File: src/rtl/cpu_control_unit.sv
// Multi-cycle fetch/decode/sequence controller for the 8-bit two-register CPU datapath.
// Latency (zero-wait memory): NOP 2, ALU 3, LOAD 4, JMP/JZ 3, HALT 2 cycles; outputs are Moore.
// Backpressure: imem_req is held with a stable address until imem_ack; the FSM stalls in FETCH/OPER meanwhile.
module cpu_control_unit #(
    parameter int                 ADDR_W   = 8,
    parameter logic [ADDR_W-1:0]  RESET_PC = '0
) (
    input  logic              clk,
    input  logic              rst_n,
    input  logic              start,
    output logic              imem_req,
    output logic [ADDR_W-1:0] imem_addr,
    input  logic              imem_ack,
    input  logic [7:0]        imem_data,
    input  logic [7:0]        temp1,
    input  logic [7:0]        temp2,
    output logic              reg_sel,
    output logic              reg_we,
    output logic              wb_src,
    output logic [1:0]        alu_op,
    output logic [7:0]        imm,
    output logic              busy,
    output logic              halted
);

    typedef enum logic [2:0] {
        S_IDLE, S_FETCH, S_DECODE, S_OPER, S_WB, S_HALT
    } state_t;

    localparam logic [2:0] OP_NOP  = 3'b000;
    localparam logic [2:0] OP_LOAD = 3'b001;
    localparam logic [2:0] OP_ADD  = 3'b010;
    localparam logic [2:0] OP_SUB  = 3'b011;
    localparam logic [2:0] OP_AND  = 3'b100;
    localparam logic [2:0] OP_JMP  = 3'b101;
    localparam logic [2:0] OP_JZ   = 3'b110;
    localparam logic [2:0] OP_HALT = 3'b111;

    state_t            state, state_nxt;
    logic [ADDR_W-1:0] pc, pc_nxt;
    // Only ir[7:4] carries meaning (opcode + register bit); the low nibble is never stored.
    logic [3:0]        ir_hi, ir_hi_nxt;
    logic [7:0]        imm_q, imm_nxt;

    logic [2:0]        opcode;
    logic              r_bit;
    logic [ADDR_W-1:0] pc_inc;
    logic [ADDR_W-1:0] target;
    logic [7:0]        jz_val;

    assign opcode = ir_hi[3:1];
    assign r_bit  = ir_hi[0];
    assign pc_inc = pc + ADDR_W'(1);
    assign target = ADDR_W'(imem_data);
    assign jz_val = r_bit ? temp2 : temp1;

    // State, program counter, instruction and operand registers.
    always_ff @(posedge clk or negedge rst_n) begin
        if (!rst_n) begin
            state <= S_IDLE;
            pc    <= RESET_PC;
            ir_hi <= '0;
            imm_q <= '0;
        end else begin
            state <= state_nxt;
            pc    <= pc_nxt;
            ir_hi <= ir_hi_nxt;
            imm_q <= imm_nxt;
        end
    end

    // Next-state and register update logic; memory data is only consumed on an acked request.
    always_comb begin
        state_nxt = state;
        pc_nxt    = pc;
        ir_hi_nxt = ir_hi;
        imm_nxt   = imm_q;
        case (state)
            S_IDLE: begin
                if (start) state_nxt = S_FETCH;
            end
            S_FETCH: begin
                if (imem_ack) begin
                    ir_hi_nxt = imem_data[7:4];
                    pc_nxt    = pc_inc;
                    state_nxt = S_DECODE;
                end
            end
            S_DECODE: begin
                case (opcode)
                    OP_NOP:                 state_nxt = S_FETCH;
                    OP_LOAD, OP_JMP, OP_JZ: state_nxt = S_OPER;
                    OP_ADD, OP_SUB, OP_AND: state_nxt = S_WB;
                    OP_HALT:                state_nxt = S_HALT;
                    default:                state_nxt = S_FETCH;
                endcase
            end
            S_OPER: begin
                if (imem_ack) begin
                    state_nxt = S_FETCH;
                    case (opcode)
                        OP_LOAD: begin
                            imm_nxt   = imem_data;
                            pc_nxt    = pc_inc;
                            state_nxt = S_WB;
                        end
                        OP_JMP:  pc_nxt = target;
                        OP_JZ:   pc_nxt = (jz_val == 8'h00) ? target : pc_inc;
                        default: pc_nxt = pc_inc;
                    endcase
                end
            end
            S_WB: begin
                state_nxt = S_FETCH;
            end
            S_HALT: begin
                if (start) state_nxt = S_FETCH;
            end
            default: state_nxt = S_IDLE;
        endcase
    end

    // Moore outputs decoded purely from registered state, ir, imm and pc.
    always_comb begin
        imem_req  = (state == S_FETCH) || (state == S_OPER);
        imem_addr = pc;
        busy      = (state != S_IDLE) && (state != S_HALT);
        halted    = (state == S_HALT);
        reg_we    = (state == S_WB);
        reg_sel   = (state == S_WB) && r_bit;
        wb_src    = (state == S_WB) && (opcode != OP_LOAD);
        imm       = imm_q;
        alu_op    = 2'b00;
        if (state == S_WB) begin
            case (opcode)
                OP_SUB:  alu_op = 2'b01;
                OP_AND:  alu_op = 2'b10;
                default: alu_op = 2'b00;
            endcase
        end
    end

endmodule

File: config.mk
export PLATFORM = ihp-sg13g2
export DESIGN_NAME = cpu_control_unit
export DESIGN_NICKNAME = d
export VERILOG_FILES = /design/src/rtl/cpu_control_unit.sv
export SDC_FILE = /design/constraint.sdc
export NUM_CORES = 1
export LEC_CHECK = 0
export BUFFER_PORTS_ARGS = -buffer_cell sg13g2_buf_2
export CAP_MARGIN = 10
export CORE_MARGIN = 35
export CORE_UTILIZATION = 53
export CTS_BUF_LIST = sg13g2_buf_2
export DETAILED_ROUTE_END_ITERATION = 8
export PLACE_DENSITY = 0.84
export SYNTH_ARGS = -nofsm -noshare
export SYNTH_HDL_FRONTEND = slang
export SYNTH_SLANG_ARGS = --single-unit
File: constraint.sdc
create_clock -name clk -period 1.22 [get_ports clk]
set_input_delay 0.183 -clock clk [delete_from_list [all_inputs] [get_ports clk]]
set_output_delay 0.183 -clock clk [all_outputs]
set_load 0.1 [all_outputs]
==> impl_metrics.toml, run 1 <==
[run_status]
outcome = "complete, no violations"

[critical_path]
worstRegToRegCells = 4
cp_max_fo = 6
crit_path_end_kind = "primary output"
crit_type = "reg -> out"
critPathLaunchType = "register"
critical_path_required_ps = 1040
cp_data_arrival_time_ps = 990

[final_layout]
fillers = 235
fin_cells = 229
layout.nets = 256
regArea_sq_mm = 0.001129
drive_above_1_share_pct = 32.31
syn2layout_area_growth_pct = 21.63
multi_input_area_sq_mm = 0.001308
mostFrequentLayoutCells = "56 x buf_2, 22 x dfrbpq_1, 20 x buf_1"
final_common_cell = "buf_2"
antenna_cells = 0

[synthesis]
synth_area_sq_mm = 0.002667
synth_nets = 185
ys_warn_count = 1
synth.avg_cell_area_sq_um = 16.99
yosysSeqAreaShare_pct = 42.25
ys_types = 33
yosys_register_bits = 23
synthFlopType = "dfrbpq_1"
syn_inst = 157

[route]
wirelength_microns = 6259
initialDrtViolationCount = 96
first_pass_iters = 4
vias_per_cell = 6.127
postRouteAntennaNets = 0
drc_errors = 0
drt-wirelength-per-cell_microns = 27.33
vias = 1403

[run]
drv_cap = 0

[floorplanning]
coreArea_sq_mm = 0.004801
fp.dieH_microns = 140.9
rows = 18
dieArea_sq_mm = 0.01986
start_util_pct = 55.56
die_x_microns = 140.9
tapcell.inserted = 0
num_io_pins = 52

[sta]
tightestPinTransition_ps = 236.6
skew_ps = 12.70
holdWs_ps = 152.5
min_period_ps = 1170
period_share_pct = 95.89
fin_setup_tns_ps = 0
hold_viol = 0
rsz0062_at_grt = "true"
relSlewSlack_pct = 90.56
drv_fanout = 0
fmaxAchievable_mhz = 854.8
setup_viol = 0
final_max_slew_viol_count = 0

[cts]
clk_path_buf_depth = 2
clk_pin_slew_ps = 80
cts-buffers-inserted = 5
cts_sinks = 23
cts-htree-levels = 2
cts_root_buf = "buf_2"
cts_tree = "done"
clock_latency_ps = 210

[power_and_ir_drop]
pwr_density_cell_mw_per_mm2 = 1175
vdd.ir_drop.worst_mv = 11.42
p_leak_nw = 120.4

[global_routing]
track_usage_pct = 4.231
grt_pass1_vias = 1359
grt_max_degree = 9
grt_pass1_wl_microns = 9237
antenna_found_initial = 0
overflow = 0

[place]
dp.cells = 218
io_buffers = 51
gp_congestion = 0.5453
dp_hpwl_microns = 5320

[worst_hold_path]
worst_hold_path.num_cells = 3
hp-class = "in -> reg"
==> area by class of cell <==
type	instances	share of cell area, %
clock buffers	7	1.957
multi-input cells	120	40.32
repair buffers	75	22.26
clock inverters	1	0.1678
flip-flops and latches	23	34.79
inverters	3	0.5034
==> stage by stage <==
step | instance area (sq um) | util, % | total power, W | worst slack [ps]
after CTS | 3201 | 66.67 | 0.003801 | 7.227
after floorplan | 2682 | - | 0.003160 | -222.3
after global routing | 3244 | 67.57 | 0.003990 | -9.894
after detailed placement | 3092 | 64.40 | 0.003526 | 29.10
after global placement | 3092 | 64.40 | 0.003465 | 90.75
final | 3244 | 67.57 | 0.003811 | 50.17
==> final timing paths <==
check	from	endpoint	slack, ps
worst max register to register	state[0]$_DFFE_PN0P_	imm[7]$_DFFE_PN0P_	100
worst min register to register	imm[1]$_DFFE_PN0P_	imm[1]$_DFFE_PN0P_	320
min in group asynchronous	rst_n	imm[3]$_DFFE_PN0P_	210
worst min-delay path	imem_data[6]	ir_hi[2]$_DFFE_PN0P_	150
max in group asynchronous	rst_n	imm[6]$_DFFE_PN0P_	730
worst max-delay path	state[2]$_DFFE_PN0P_	alu_op[1]	50
==> layer usage <==
metal   vias up  wire length [microns]  global-route usage [%]
Metal1      723                      -                       -
Metal2      641                   3255                   10.18
Metal3       39                   2858                   7.055
Metal4        0                    145                       0
Metal5        -                      0                       0
==> flip-flops by register name (all words and copies together), names as in the netlist <==
name       cells
ir_hi          4
imem_addr      8
imm            8
state          3
==> power breakdown <==
group / switching, W / total [W] / internal [W]
logic: 0.00133 / 0.00202 / 0.000687
clock network: 0.000164 / 0.000279 / 0.000116
registers: 0.000153 / 0.00151 / 0.00136
==> synthesized netlist by cell type, types with 3 or more instances <==
library cell	number	area [sq um]
nor4_1	3	32.66
nand2b_1	4	36.29
a22oi_1	8	86.79
dfrbpq_1	23	1127
nor3_1	4	36.29
nand3_1	5	45.36
inv_1	3	16.33
nor2b_1	9	81.65
buf_4	3	43.55
or3_1	4	50.80
nand4_1	10	108.9
and3_1	3	38.10
nand2_1	17	123.4
a21o_1	4	50.80
o21ai_1	6	54.43
mux2_1	10	181.4
and2_1	4	36.29
nor2_1	6	43.55
buf_8	3	70.76
nand3b_1	9	114.3
==> logic make-up (layout without fill, tap and decap cells) <==
kind of cell    count (synthesis)  after routing  synth area share, %
mux                            10             10                6.803
buf+inv                        14             86                9.185
compound gates                 21             21                8.425
flops                          23             23                42.25
xor+xnor                        3              3                1.633
simple gates                   86             86                31.70
==> worst max-delay path, stage by stage, from the launching register on <==
cell	delay, ps
dfrbpq_2	230
nor2b_2	120
nor2b_2	150
and3_2	170
buf_8	110
==> what timing repair did <==
| action | 4_1_cts | 5_1_grt |
|---|---|---|
| setup endpoints to repair | 4 | 7 |
| setup buffers | 0 | 3 |
| pin swaps | 0 | 2 |
| cloned | 0 | 0 |
| resized for setup | 6 | 4 |
| hold buffers | 0 | 0 |
Note: power is estimated with default switching activity, not from simulation.
==> inputs of run 2 (changes only) <==
PLACE_DENSITY = 0.87   (was 0.84)
==> run 2 against run 1 <==
Sequential share of layout area is essentially flat. Final area rose by 0.17%. Register-to-register slack got worse by 60 ps. Final cell count down 0.44%. Global-route usage up 0.28 points. Clock power about the same. Sequential power about the same. First-iteration DRC count decreased by 1.0%. Flip-flop and latch count stayed put. Critical path type is now reg -> reg. Highest routed layer unchanged.
==> impl_metrics.toml, run 2 (synthesis results as in run 1) <==
[final_layout]
drive_above_1_share_pct = 34.65
stdcell_area_sq_mm = 0.003250
syn2layout_area_growth_pct = 21.84
regArea_sq_mm = 0.001130
fillers = 242
mostFrequentLayoutCells = "57 x buf_2, 21 x dfrbpq_1, 17 x nand2_1, 17 x buf_1"
antenna_cells = 0
final_common_cell = "buf_2"
multi_input_area_sq_mm = 0.001310
layout.nets = 255

[floorplanning]
coreArea_sq_mm = 0.004801
fp.dieH_microns = 140.9
num_io_pins = 52
dieArea_sq_mm = 0.01986
start_util_pct = 55.56
rows = 18
tapcell.inserted = 0
die_x_microns = 140.9

[critical_path]
cp_data_arrival_time_ps = 1260
critPathLaunchType = "register"
crit_path_end_kind = "register"
critical_path_required_ps = 1300
cpPeakStageDelay_ps = 260
crit_chain = "buf_1 > nor2b_2 > and4_2 > buf_2 > inv_1 > nor3_1 > a221oi_1"
cp_max_fo = 8
crit_type = "reg -> reg"
cp_top_family = "simple AND/OR/NAND/NOR gates"
path_buf_inv = 3
cpMaxStageDelayCell = "and4_2"

[route]
drt-wirelength-per-cell_microns = 30.14
postRouteAntennaNets = 0
drc_errors = 0
initialDrtViolationCount = 95
vias = 1450
vias_per_cell = 6.360
wirelength_microns = 6872
first_pass_iters = 4

[run]
drv_cap = 0

[cts]
cts-buffers-inserted = 5
cts-htree-levels = 2
cts_tree = "done"
clk_pin_slew_ps = 70
clk_path_buf_depth = 2
clock_latency_ps = 200
cts_root_buf = "buf_2"
cts_sinks = 23
cts_hold_buf = 0

[sta]
drv_fanout = 0
layout_setup_ws_ps = 37.84
hold_viol = 0
fmaxAchievable_mhz = 845.9
fin_setup_tns_ps = 0
holdWs_ps = 165.4
min_period_ps = 1182
skew_ps = 5.920
final_max_slew_viol_count = 0
setup_viol = 0
tightestPinTransition_ps = 234.4
period_share_pct = 96.90
relSlewSlack_pct = 90.65

[global_routing]
antenna_found_initial = 0
grt_max_degree = 9
track_usage_pct = 4.510
grt_pass1_wl_microns = 9856
overflow = 0
grt_pass1_vias = 1331

[power_and_ir_drop]
vdd.ir_drop.worst_mv = 18.89
p_leak_nw = 119.2
pwr_density_cell_mw_per_mm2 = 1196

[place]
dp_hpwl_microns = 5682
io_buffers = 51
post-place-ws_ps = 51.28
placed_area_sq_mm = 0.003065
gp_congestion = 0.5136

[run_status]
outcome = "complete, no violations"

[worst_hold_path]
hp-class = "in -> reg"
-- run 2: cell count changes in the layout (fill, tap and decap cells not counted), sizes merged --
cell / change
buf: -1
-- run 2: final timing paths --
| kind | startpoint | slack [ps] | to | cells past startpoint |
|---|---|---|---|---|
| max | state[2]$_DFFE_PN0P_ | 40 | imem_addr[2]$_DFFE_PN0P_ | 7 |
| max reg2reg | state[2]$_DFFE_PN0P_ | 40 | imem_addr[2]$_DFFE_PN0P_ | 7 |
| min | imem_data[5] | 170 | ir_hi[1]$_DFFE_PN0P_ | 3 |
| min in group asynchronous | rst_n | 200 | imem_addr[2]$_DFFE_PN0P_ | 1 |
| min reg2reg | imm[6]$_DFFE_PN0P_ | 330 | imm[6]$_DFFE_PN0P_ | 1 |
| max in group asynchronous | rst_n | 720 | state[0]$_DFFE_PN0P_ | 2 |
-- run 2: metrics by stage --
| stage | cells | utilization (%) | total power [W] |
|---|---|---|---|
| final | 228 | 67.69 | 0.003885 |
| after global routing | 228 | 67.69 | 0.004055 |
| after CTS | 223 | 66.14 | 0.003823 |
| after detailed placement | 215 | 63.83 | 0.003535 |
| after global placement | 215 | 63.83 | 0.003452 |
| after floorplan | 157 | - | 0.003160 |
-- run 2: where the power goes --
group          internal (W)  switching, W  total [W]
Clock              0.000116      0.000163   0.000279
Combinational      0.000705       0.00137    0.00208
Sequential          0.00136      0.000165    0.00153
-- run 2: final cells by class --
class                   count  area share [%]
flip-flops and latches     23           34.79
repair buffers             74           22.28
multi-input cells         120           40.31
inverters                   3          0.5025
clock inverters             1          0.1675
clock buffers               7           1.954
-- run 2: worst reg2reg max path: cells and delay by family (launching register included) --
family	cells	stage delay (ps)
and+or+nand+nor	3	480
AOI/OAI and AO/OA	1	80
DFF	1	220
buffers and inverters	3	280
-- run 2: what timing repair did --
action	CTS	global route
cloned	0	0
setup buffers	0	5
gates resized for setup	7	10
pin swaps	0	1
endpoints found under the setup margin	5	19
-- run 2: routing by layer --
metal / part of all wire [%] / vias to the layer above / global-route usage (%) / wire [microns]
Metal5: 0 / - / 0 / 0
Metal4: 4.4 / 0 / 0.09011 / 304
Metal3: 36 / 52 / 6.093 / 2474
Metal2: 60 / 675 / 12.57 / 4093
Metal1: - / 723 / - / -
